## src/rtl/seg_scan_pkg.sv

```systemverilog
// Shared types and constants for the seven-segment digit scanner.
package seg_scan_pkg;

  typedef enum logic [1:0] {
    IDLE,
    BLANK,
    DRIVE
  } seg_scan_state_e;

  localparam int SEG_SCAN_PWM_W = 4;

endpackage

```

## src/rtl/seg_scan_next_sel.sv

```systemverilog
// Wrap-around downward search for the next enabled digit, inclusive or
// exclusive of the start index, with a found flag when any digit is enabled.
module seg_scan_next_sel #(
  parameter int NUM_DIGITS = 4,
  parameter int IDX_W      = $clog2(NUM_DIGITS)
) (
  input  logic [NUM_DIGITS-1:0] mask,
  input  logic [IDX_W-1:0]      start,
  input  logic                  inclusive,
  output logic [IDX_W-1:0]      sel,
  output logic                  found
);

  int               cand;
  logic [IDX_W-1:0] cand_idx;

  // NOTE: every output of a combinational block gets a default first, so no
  // path leaves a value unassigned and no latch is inferred.
  always_comb begin
    sel      = start;
    found    = 1'b0;
    cand     = 0;
    cand_idx = '0;
    // Walk from the farthest candidate to the nearest so the nearest match wins.
    for (int k = NUM_DIGITS - 1; k >= 0; k--) begin
      cand     = (int'(start) + 2 * NUM_DIGITS - k - (inclusive ? 0 : 1)) % NUM_DIGITS;
      cand_idx = IDX_W'(cand);
      if (mask[cand_idx]) begin
        sel   = cand_idx;
        found = 1'b1;
      end
    end
  end

endmodule

```

## src/rtl/seg_scan_ctrl.sv

```systemverilog
// Seven-segment digit scanner with blanking gaps and runtime digit mask.
// Optional PWM dimming is enabled by defining SEG_SCAN_BRIGHTNESS_EN.
module seg_scan_ctrl
  import seg_scan_pkg::*;
#(
  parameter int NUM_DIGITS   = 4,
  parameter int PRESCALE     = 100000,
  parameter int BLANK_CYCLES = 16
) (
  input  logic                          clk,
  input  logic                          rst,
  input  logic                          en,
  input  logic [NUM_DIGITS-1:0]         digit_mask,
`ifdef SEG_SCAN_BRIGHTNESS_EN
  input  logic [SEG_SCAN_PWM_W-1:0]     brightness,
`endif
  output logic [NUM_DIGITS-1:0]         an_n,
  output logic [$clog2(NUM_DIGITS)-1:0] digit_index,
  output logic                          digit_valid,
  output logic                          tick
);

  localparam int IDX_W   = $clog2(NUM_DIGITS);
  localparam int CNT_MAX = (PRESCALE > BLANK_CYCLES) ? PRESCALE : BLANK_CYCLES;
  localparam int CNT_W   = $clog2(CNT_MAX + 1);

  localparam logic [CNT_W-1:0] DRIVE_LAST = CNT_W'(PRESCALE - 1);
  localparam logic [CNT_W-1:0] BLANK_LAST = CNT_W'((BLANK_CYCLES > 0) ? BLANK_CYCLES - 1 : 0);
  localparam logic [IDX_W-1:0] IDX_INIT   = IDX_W'(NUM_DIGITS - 1);
  // With no blanking gap a finished digit hands straight over to the next DRIVE.
  localparam seg_scan_state_e  GAP_STATE  = (BLANK_CYCLES > 0) ? BLANK : DRIVE;

  seg_scan_state_e     state, state_d;
  logic [CNT_W-1:0]    cnt, cnt_d;
  logic [IDX_W-1:0]    index_d;
  logic [IDX_W-1:0]    next_idx;
  logic                next_found;
  logic                tick_d;
  logic                lit_d;
  logic [NUM_DIGITS-1:0] an_n_d;

  // IDLE searches from the held index inclusively; DRIVE advances strictly below.
  seg_scan_next_sel #(
    .NUM_DIGITS (NUM_DIGITS),
    .IDX_W      (IDX_W)
  ) u_next_sel (
    .mask      (digit_mask),
    .start     (digit_index),
    .inclusive (state == IDLE),
    .sel       (next_idx),
    .found     (next_found)
  );

  always_comb begin
    state_d = state;
    cnt_d   = cnt + 1'b1;
    index_d = digit_index;
    tick_d  = 1'b0;
    if (!en) begin
      state_d = IDLE;
      cnt_d   = '0;
    end else begin
      unique case (state)
        IDLE: begin
          cnt_d = '0;
          if (next_found) begin
            index_d = next_idx;
            state_d = GAP_STATE;
          end
        end
        BLANK: begin
          if (cnt == BLANK_LAST) begin
            cnt_d   = '0;
            state_d = (|digit_mask) ? DRIVE : IDLE;
          end
        end
        DRIVE: begin
          if (cnt == DRIVE_LAST) begin
            cnt_d = '0;
            if (next_found) begin
              index_d = next_idx;
              tick_d  = 1'b1;
              state_d = GAP_STATE;
            end else begin
              state_d = IDLE;
            end
          end
        end
        default: begin
          state_d = IDLE;
          cnt_d   = '0;
        end
      endcase
    end
  end

`ifdef SEG_SCAN_BRIGHTNESS_EN
  logic [SEG_SCAN_PWM_W-1:0] pwm_cnt, pwm_d;

  // A fresh DRIVE is entered from another state or on a zero-gap digit handover.
  always_comb begin
    pwm_d = '0;
    if (state_d == DRIVE && state == DRIVE && cnt_d != '0) begin
      pwm_d = pwm_cnt + 1'b1;
    end
  end

  always_ff @(posedge clk or posedge rst) begin
    if (rst) pwm_cnt <= '0;
    else     pwm_cnt <= pwm_d;
  end

  assign lit_d = (state_d == DRIVE) && digit_mask[index_d] && (pwm_d <= brightness);
`else
  assign lit_d = (state_d == DRIVE) && digit_mask[index_d];
`endif

  always_comb begin
    an_n_d = '1;
    if (lit_d) an_n_d[index_d] = 1'b0;
  end

  // NOTE: state registers use non-blocking assignments so every register
  // samples the pre-edge values, independent of statement order.
  always_ff @(posedge clk or posedge rst) begin
    if (rst) begin
      state       <= IDLE;
      cnt         <= '0;
      digit_index <= IDX_INIT;
      an_n        <= '1;
      digit_valid <= 1'b0;
      tick        <= 1'b0;
    end else begin
      state       <= state_d;
      cnt         <= cnt_d;
      digit_index <= index_d;
      an_n        <= an_n_d;
      digit_valid <= lit_d;
      tick        <= tick_d;
    end
  end

endmodule

```

## config.mk

```make
export PLATFORM = asap7
export DESIGN_NAME = seg_scan_ctrl
export DESIGN_NICKNAME = d
export VERILOG_FILES = /design/src/rtl/seg_scan_pkg.sv /design/src/rtl/seg_scan_next_sel.sv /design/src/rtl/seg_scan_ctrl.sv
export SDC_FILE = /design/constraint.sdc
export NUM_CORES = 1
export LEC_CHECK = 0
export ABC_CLOCK_PERIOD_IN_PS = 1130
export BUFFER_PORTS_ARGS = -buffer_cell BUFx2_ASAP7_75t_R
export CORE_UTILIZATION = 39
export CORNER = TC
export DETAILED_ROUTE_END_ITERATION = 7
export GPL_ROUTABILITY_DRIVEN = 0
export GPL_TIMING_DRIVEN = 0
export PLACE_DENSITY = 0.58
export REMOVE_ABC_BUFFERS = 1
export SETUP_SLACK_MARGIN = 2.0
export SLEW_MARGIN = 10
export SYNTH_ARGS = -nofsm -noshare
export SYNTH_HDL_FRONTEND = slang
export SYNTH_SLANG_ARGS = --single-unit
```

## constraint.sdc

```tcl
# times in ps, capacitances in fF
create_clock -name clk -period 1130 [get_ports clk]
set_clock_uncertainty 5 [all_clocks]
set_input_delay 56.5 -clock clk [delete_from_list [all_inputs] [get_ports clk]]
set_output_delay 56.5 -clock clk [all_outputs]
set_load 5 [all_outputs]
```

==> flow_summary.yaml, run 1 <==
timing:
  rsz0062_at_grt: "false"
  hold_ws_ps: 11.4
  tns_ps: 0
  slew_headroom_pct: 24.3
  setup_viol: 0
  min_period_over_period_pct: 39.5
  max_freq_mhz: 2240
  worstMarginPinSlew_ps: 242
  fin_crit_ps: 447
  hold_viol_final: 0
  report.final.slew_viol_count: 0
synth:
  yosysSeqAreaShare_pct: 39.8
  avgSynthCellArea_um2: 0.134
  ys_ff_latch: 27
  synth-warning-count: 1
  synth_area_leaders: "DFFASRHQNx1, NAND2x1, AND3x1"
  synth.largest_area_cell: "DFFASRHQNx1"
  synth_cell_types: 29
  syn_inst: 192
  syn_area_um2: 25.7
  synth_top_area_share_pct: 39.8
cts:
  cts_tree: "built"
  worstSkewPairLatency_ps: 54
  clk_pin_slew_worst_paths_ps: 46
  cts_buffers: 3
  cts_resized: 0
  cts_buffer_depth: 2
  postCtsSetupRepairBufs: 0
  hold_buffers: 0
  cts.sinks: 27
  htreeDepth: 1
  cts_root_buf: "BUFx2"
worst_setup_path:
  worst_ep_required_time_ps: 1166
  critical_path_class: "register to register"
  arrival_ps: 482
  endpoint_kind: "register"
  crit_path_start_kind: "register"
  cp_max_fo: 6
floorplan:
  rows: 29
  die_h_um: 10.1
  start_util_pct: 40.8
  coreArea_um2: 63.0
  io_pins: 15
  die_x_um: 10.1
  die_area_um2: 102
drt:
  drtAntennaViolNets: 0
  wl_m3_um: 211
  drt-m2-wl_um: 212
  drt_iter0_markers: 39
  wl_per_cell_um: 1.60
  m4_wirelength_um: 20
  vias: 1833
  post_drt_via_cell_ratio: 6.43
  firstDrtPassIters: 2
  wirelength_um: 457
  drc: 0
pwr:
  ir_worst_vdd_mv: 0.474
  powerDensity_nw_per_um2: 2600
  total_power_mw: 0.0758
  p_leak_nw: 19.1
placed_design:
  dpl.hpwl_um: 330
  port_buffers: 14
cells_and_area:
  finalNetCount: 235
  final_cell_mix: "DFFASRHQNx1, TIEHIx1, NAND2x1"
  layout-drive-gt1-share_pct: 21.6
  fillCellCount: 380
  area_growth_pct: 13.6
  diodes: 0
global_route:
  grt_max_degree: 28
  grt_pass1_wl_um: 752
  grt_usage_pct: 5.65
  overflow: 0
  grt_pass1_vias: 1682
hold_path:
  hold_path.class: "input pin to register"
run:
  drv_cap: 0
status:
  status: "finished, final reports clean"
[cells in the mapped netlist]
cell / count
OR5x1: 2
AO21x1: 11
BUFx2: 8
NAND3x1: 3
AO211x2: 1
INVx1: 17
AND4x1: 9
OR2x2: 7
XOR2x2: 2
DFFASRHQNx1: 27
AOI221x1: 1
AND2x4: 1
AND3x1: 24
NAND2x1: 25
OR4x1: 7
TIEHIx1: 1
AND2x2: 6
AOI21x1: 4
NOR2x1: 6
OA21x2: 5
AOI211x1: 2
BUFx3: 1
NOR3x1: 2
AO32x1: 1
OR3x1: 7
XNOR2x2: 1
OA211x2: 8
OAI22x1: 1
OAI21x1: 2
[critical path, cell delays in order (launching register included)]
cell	delay, ps
DFFASRHQNx1	90
OR5x1	63
OR5x1	65
OR3x1	45
OR3x1	43
OR2x2	32
OR3x1	35
XOR2x2	37
AND2x4	18
[cell type report]
cell class / count / area (µm²) / area share, %
Clock buffer: 3 / 0.219 / 0.749
Clock inverter: 1 / 0.0875 / 0.300
Inverter: 17 / 0.744 / 2.55
Multi-Input combinational cell: 138 / 14.0 / 48.0
Sequential cell: 27 / 10.2 / 35.1
Tap cell: 58 / 1.69 / 5.79
Tie cell: 27 / 1.18 / 4.05
Timing Repair Buffer: 14 / 1.02 / 3.50
[power breakdown]
group | switching [mW] | leakage (nW) | internal [mW] | total [mW]
Sequential | 0.00562 | 4.17 | 0.0198 | 0.0255
Combinational | 0.0216 | 14.7 | 0.0163 | 0.0380
Clock | 0.00909 | 0.307 | 0.00322 | 0.0123
Total | 0.0364 | 19.1 | 0.0394 | 0.0758
[cells by family after synthesis]
group,share of synthesized area [%]
flops,39.8
buf+inv,5.50
simple gates,36.5
xor+xnor,1.87
compound gates,16.2
other cells,0.170
[sequential cells by signal, indices dropped and copies added (netlist names)]
name,count
an_n,4
cnt,17
digit_index,2
digit_valid,1
state,2
tick,1
[through the flow]
stage / cell area [µm²] / util [%] / instances / setup WS (ps)
detailed placement: 28.9 / 45.8 / 281 / 692
global route: 29.2 / 46.3 / 285 / 673
finish: 29.2 / 46.3 / 285 / 683
global placement: 28.9 / 45.8 / 281 / 693
floorplan: 26.2 / - / 209 / 713
CTS: 29.2 / 46.3 / 285 / 685
[per-layer routing]
layer  GRT usage [%]  share of wire, %
M6                 0                 0
M3              10.8                46
M2              14.1                46
M4             0.892               4.4
M5              1.78               2.6
M7                 0                 0
[path summary, 6_finish.rpt]
path / cells after the start / to / slack, ps / from
max: 8 / cnt[16] / 683 / cnt[0]
min: 2 / an_n[1] / 11 / digit_mask[1]
max reg2reg: 8 / cnt[16] / 683 / cnt[0]
min reg2reg: 2 / cnt[12] / 67 / cnt[12]
max in group asynchronous: 2 / digit_index[1] / 977 / rst
min in group asynchronous: 2 / cnt[6] / 52 / rst
No activity file was read; power rests on OpenSTA's default activity.
==> run 2, diff against run 1 <==
ABC_CLOCK_PERIOD_IN_PS = 433   (was 1130)
clock period = 433 ps   (was 1130 ps; I/O delays follow)
==> flow_summary.yaml, run 2 (synthesized netlist as in run 1, its figures left out) <==
status:
  status: "finished, final reports clean"
global_route:
  grt_pass1_vias: 1745
  grt_pass1_wl_um: 774
  grt_usage_pct: 5.79
  overflow: 0
  grt_max_degree: 28
timing:
  min_period_over_period_pct: 96.7
  max_freq_mhz: 2390
  tns_ps: 0
  report.final.slew_viol_count: 0
  setup_viol: 0
  rsz0062_at_grt: "false"
  slew_headroom_pct: 23.4
  worstMarginPinSlew_ps: 245
  hold_viol_final: 0
  fin_crit_ps: 419
floorplan:
  io_pins: 15
  coreArea_um2: 63.0
  start_util_pct: 40.8
  rows: 29
  die_x_um: 10.1
  die_area_um2: 102
  die_h_um: 10.1
cts:
  cts_root_buf: "BUFx2"
  cts.sinks: 27
  cts_buffer_depth: 2
  clk_pin_slew_worst_paths_ps: 50
  worstSkewPairLatency_ps: 54
  cts_buffers: 3
  cts_tree: "built"
  htreeDepth: 1
cells_and_area:
  design_area_um2: 30.2
  largest_reg_flops: 17
  finalNetCount: 247
  area_growth_pct: 17.5
  top_regs: "cnt: 17 flops, an_n: 4 flops"
  final_cell_mix: "DFFASRHQNx1, TIEHIx1, NAND2x1"
  diodes: 0
  layout-drive-gt1-share_pct: 25.5
  top_register: "cnt"
worst_setup_path:
  cp_max_fo: 5
  endpoint_kind: "register"
  arrival_ps: 458
  worst_ep_required_time_ps: 473
  critical_path_class: "register to register"
  crit_path_start_kind: "register"
  ff2ff_path_depth: 8
drt:
  wirelength_um: 468
  post_drt_via_cell_ratio: 6.36
  firstDrtPassIters: 4
  vias: 1888
  wl_per_cell_um: 1.58
  drtAntennaViolNets: 0
  drc: 0
  drt_iter0_markers: 44
pwr:
  power_frac_comb_pct: 56.4
  p_leak_nw: 20.7
  powerDensity_nw_per_um2: 6840
  p_int_mw: 0.110
  ir_worst_vdd_mv: 1.72
  total_power_mw: 0.207
  p_switching_mw: 0.0966
  seqPwrFrac_pct: 28.1
  switching_share_pct: 46.8
  p_clk_share_pct: 15.5
placed_design:
  dpl.hpwl_um: 330
  dpl_cell_area_um2: 28.9
  port_buffers: 14
hold_path:
  hold_path.class: "input pin to register"
  holdPathStages: 3
run:
  drv_cap: 0
-- run 2: what timing repair did --
| item | in CTS | in global routing |
|---|---|---|
| hold buffers | 3 | 0 |
| gates cloned | 0 | 0 |
| endpoints found under the hold margin | 2 | 0 |
| setup buffers | 5 | 4 |
| pin swaps | 0 | 1 |
| resized for setup | 0 | 0 |
| endpoints found under the setup margin | 1 | 4 |
-- run 2: metrics by stage --
step           util, %  std cells  hold slack, ps  worst slack (ps)
2_1_floorplan        -        209            12.1              15.7
3_3_place_gp      45.8        281            42.7             -4.27
3_5_place_dp      45.8        281            42.8             -4.53
4_1_cts           47.4        293            5.95              8.05
5_1_grt           47.9        297            6.45              4.90
6_report          47.9        297            8.59              14.4
-- run 2: area by class of cell --
type | instances | area, µm²
fillers | 387 | 32.8
multi-input cells | 138 | 14.0
flip-flops and latches | 27 | 10.2
repair buffers | 26 | 2.03
well taps | 58 | 1.69
tie cells | 27 | 1.18
inverters | 17 | 0.744
clock buffers | 3 | 0.219
clock inverters | 1 | 0.0875
-- run 2: worst paths after layout --
path                            startpoint             end  slack, ps
worst max-delay path                cnt[4]         cnt[16]         14
worst min-delay path                    en        state[1]          9
worst max register to register      cnt[4]         cnt[16]         14
worst min register to register     cnt[12]         cnt[12]         67
max in group asynchronous              rst  digit_index[1]        315
min in group asynchronous              rst     digit_valid         17
-- run 2: worst max-delay path, stage by stage (launching register included) --
cell and delay, ps:
DFFASRHQNx1 72, OR5x1 65, OR5x1 58, OR3x1 44
OR3x1 43, OR2x2 32, OR3x1 35, XOR2x2 37
AND2x4 18
-- run 2: power by group through the flow --
stage / combinational (mW) / clock (mW) / sequential (mW)
after floorplan: 0.0856 / 0 / 0.0658
after global placement: 0.0989 / 0 / 0.0685
after detailed placement: 0.0987 / 0 / 0.0682
after CTS: 0.101 / 0.0332 / 0.0659
after global routing: 0.122 / 0.0345 / 0.0583
final: 0.117 / 0.0319 / 0.0581
-- run 2: layer usage --
metal	GRT usage, %	vias up	share of wire [%]	wire, µm
M1	-	741	-	-
M2	14.2	1051	45	210
M3	11.3	85	47	218
M4	0.892	11	6.0	28
M5	1.69	0	2.4	11
M6	0	0	0	0
M7	0	-	0	0
==> run 3, diff against run 2 <==
MAX_ROUTING_LAYER = M5   (was unset)
==> flow_summary.yaml, run 3 (synthesized netlist as in run 1, its figures left out) <==
cts:
  cts_root_buf: "BUFx2"
  cts_buffer_depth: 2
  cts.sinks: 27
  cts_buffers: 3
  cts_resized: 0
  clk_pin_slew_worst_paths_ps: 51
  cts_tree: "built"
  htreeDepth: 1
  worstSkewPairLatency_ps: 54
floorplan:
  die_x_um: 10.1
  rows: 29
  coreArea_um2: 63.0
  start_util_pct: 40.8
  die_h_um: 10.1
  io_pins: 15
  die_area_um2: 102
cells_and_area:
  top_register: "cnt"
  finalNetCount: 247
  final_cell_mix: "DFFASRHQNx1, TIEHIx1, NAND2x1"
  area_growth_pct: 17.5
  fin_cells: 297
  top_regs: "cnt: 17 flops, an_n: 4 flops"
  layout-drive-gt1-share_pct: 25.5
  largest_reg_flops: 17
  design_area_um2: 30.2
  diodes: 0
worst_setup_path:
  critical_path_class: "register to register"
  crit_path_start_kind: "register"
  worst_ep_required_time_ps: 473
  regToRegEndpoint: "cnt[16]"
  cp_max_fo: 5
  r2r-start: "cnt[4]"
  arrival_ps: 460
  endpoint_kind: "register"
  r2r_setup_slack_ps: 13
  ff2ff_path_depth: 8
hold_path:
  min_to: "state[1]"
  holdPathStages: 3
  hold_path.class: "input pin to register"
  min-delay-start: "en"
timing:
  tns_ps: 0
  fin_crit_ps: 420
  slew_headroom_pct: 23.1
  report.final.slew_viol_count: 0
  hold_viol_final: 0
  worstMarginPinSlew_ps: 246
  setup_viol: 0
  max_freq_mhz: 2380
  hold_ws_ps: 8.63
  rsz0062_at_grt: "false"
  min_period_over_period_pct: 97.1
drt:
  wl_per_cell_um: 1.57
  drt_iter0_markers: 51
  firstDrtPassIters: 3
  post_drt_via_cell_ratio: 6.31
  wirelength_um: 465
  wl_m3_um: 216
  drtAntennaViolNets: 0
  vias: 1873
  drc: 0
  m4_wirelength_um: 25
  drt-m2-wl_um: 209
global_route:
  grt_usage_pct: 7.53
  grt_pass1_vias: 1741
  grt_pass1_wl_um: 775
  overflow: 0
  grt_max_degree: 28
pwr:
  total_power_mw: 0.207
  ir_worst_vdd_mv: 1.72
  p_leak_nw: 20.7
  powerDensity_nw_per_um2: 6850
placed_design:
  dpl_cell_area_um2: 28.9
  port_buffers: 14
  dpl.hpwl_um: 330
  dp.cells: 281
run:
  drv_cap: 0
status:
  status: "finished, final reports clean"
run 3: cell counts in the layout (fill, tap and decap cells not counted):
No cell type changed its count.
run 3: how the worst max path moves through the flow:
stage / from / to / slack (ps) / cells past startpoint
finish: cnt[4] / cnt[16] / 13 / 8
global route: cnt[4] / cnt[16] / 5 / 8
CTS: cnt[4] / cnt[16] / 8 / 8
detailed placement: cnt[0] / cnt[16] / -5 / 8
global placement: cnt[0] / cnt[16] / -4 / 8
floorplan: cnt[0] / cnt[16] / 16 / 8
run 3: worst max-delay path, stage by stage, from the launching register on:
cell	delay (ps)
DFFASRHQNx1	72
OR5x1	65
OR5x1	59
OR3x1	45
OR3x1	43
OR2x2	32
OR3x1	35
XOR2x2	37
AND2x4	18
run 3: through the flow:
step	worst slack, ps	utilization, %
final	12.7	47.9
after detailed placement	-4.58	45.8
after CTS	8.00	47.4
after global placement	-4.32	45.8
after floorplan	15.7	-
after global routing	4.91	47.9
run 3: where the power goes:
part	switching, mW	internal, mW
Combinational	0.0668	0.0498
Sequential	0.00630	0.0517
Clock	0.0238	0.00841
Total	0.0969	0.110
run 3: final cells by class:
class	instances	area, µm²
fillers	387	32.8
multi-input cells	138	14.0
flip-flops and latches	27	10.2
repair buffers	26	2.03
well taps	58	1.69
tie cells	27	1.18
inverters	17	0.744
clock buffers	3	0.219
clock inverters	1	0.0875
run 3: timing repair:
item	CTS	global route
setup buffers	5	4
hold buffers	3	0
hold endpoints to repair	2	0
pin swaps	0	1
endpoints found under the setup margin	1	4
run 3: metal layers:
layer / global-route usage, % / vias to the layer above / share of wire, %
M7: - / - / 0
M4: 0.892 / 11 / 5.4
M2: 14.2 / 1047 / 45
M5: 1.78 / 0 / 2.8
M3: 11.2 / 74 / 46
M6: - / 0 / 0
M1: - / 741 / -
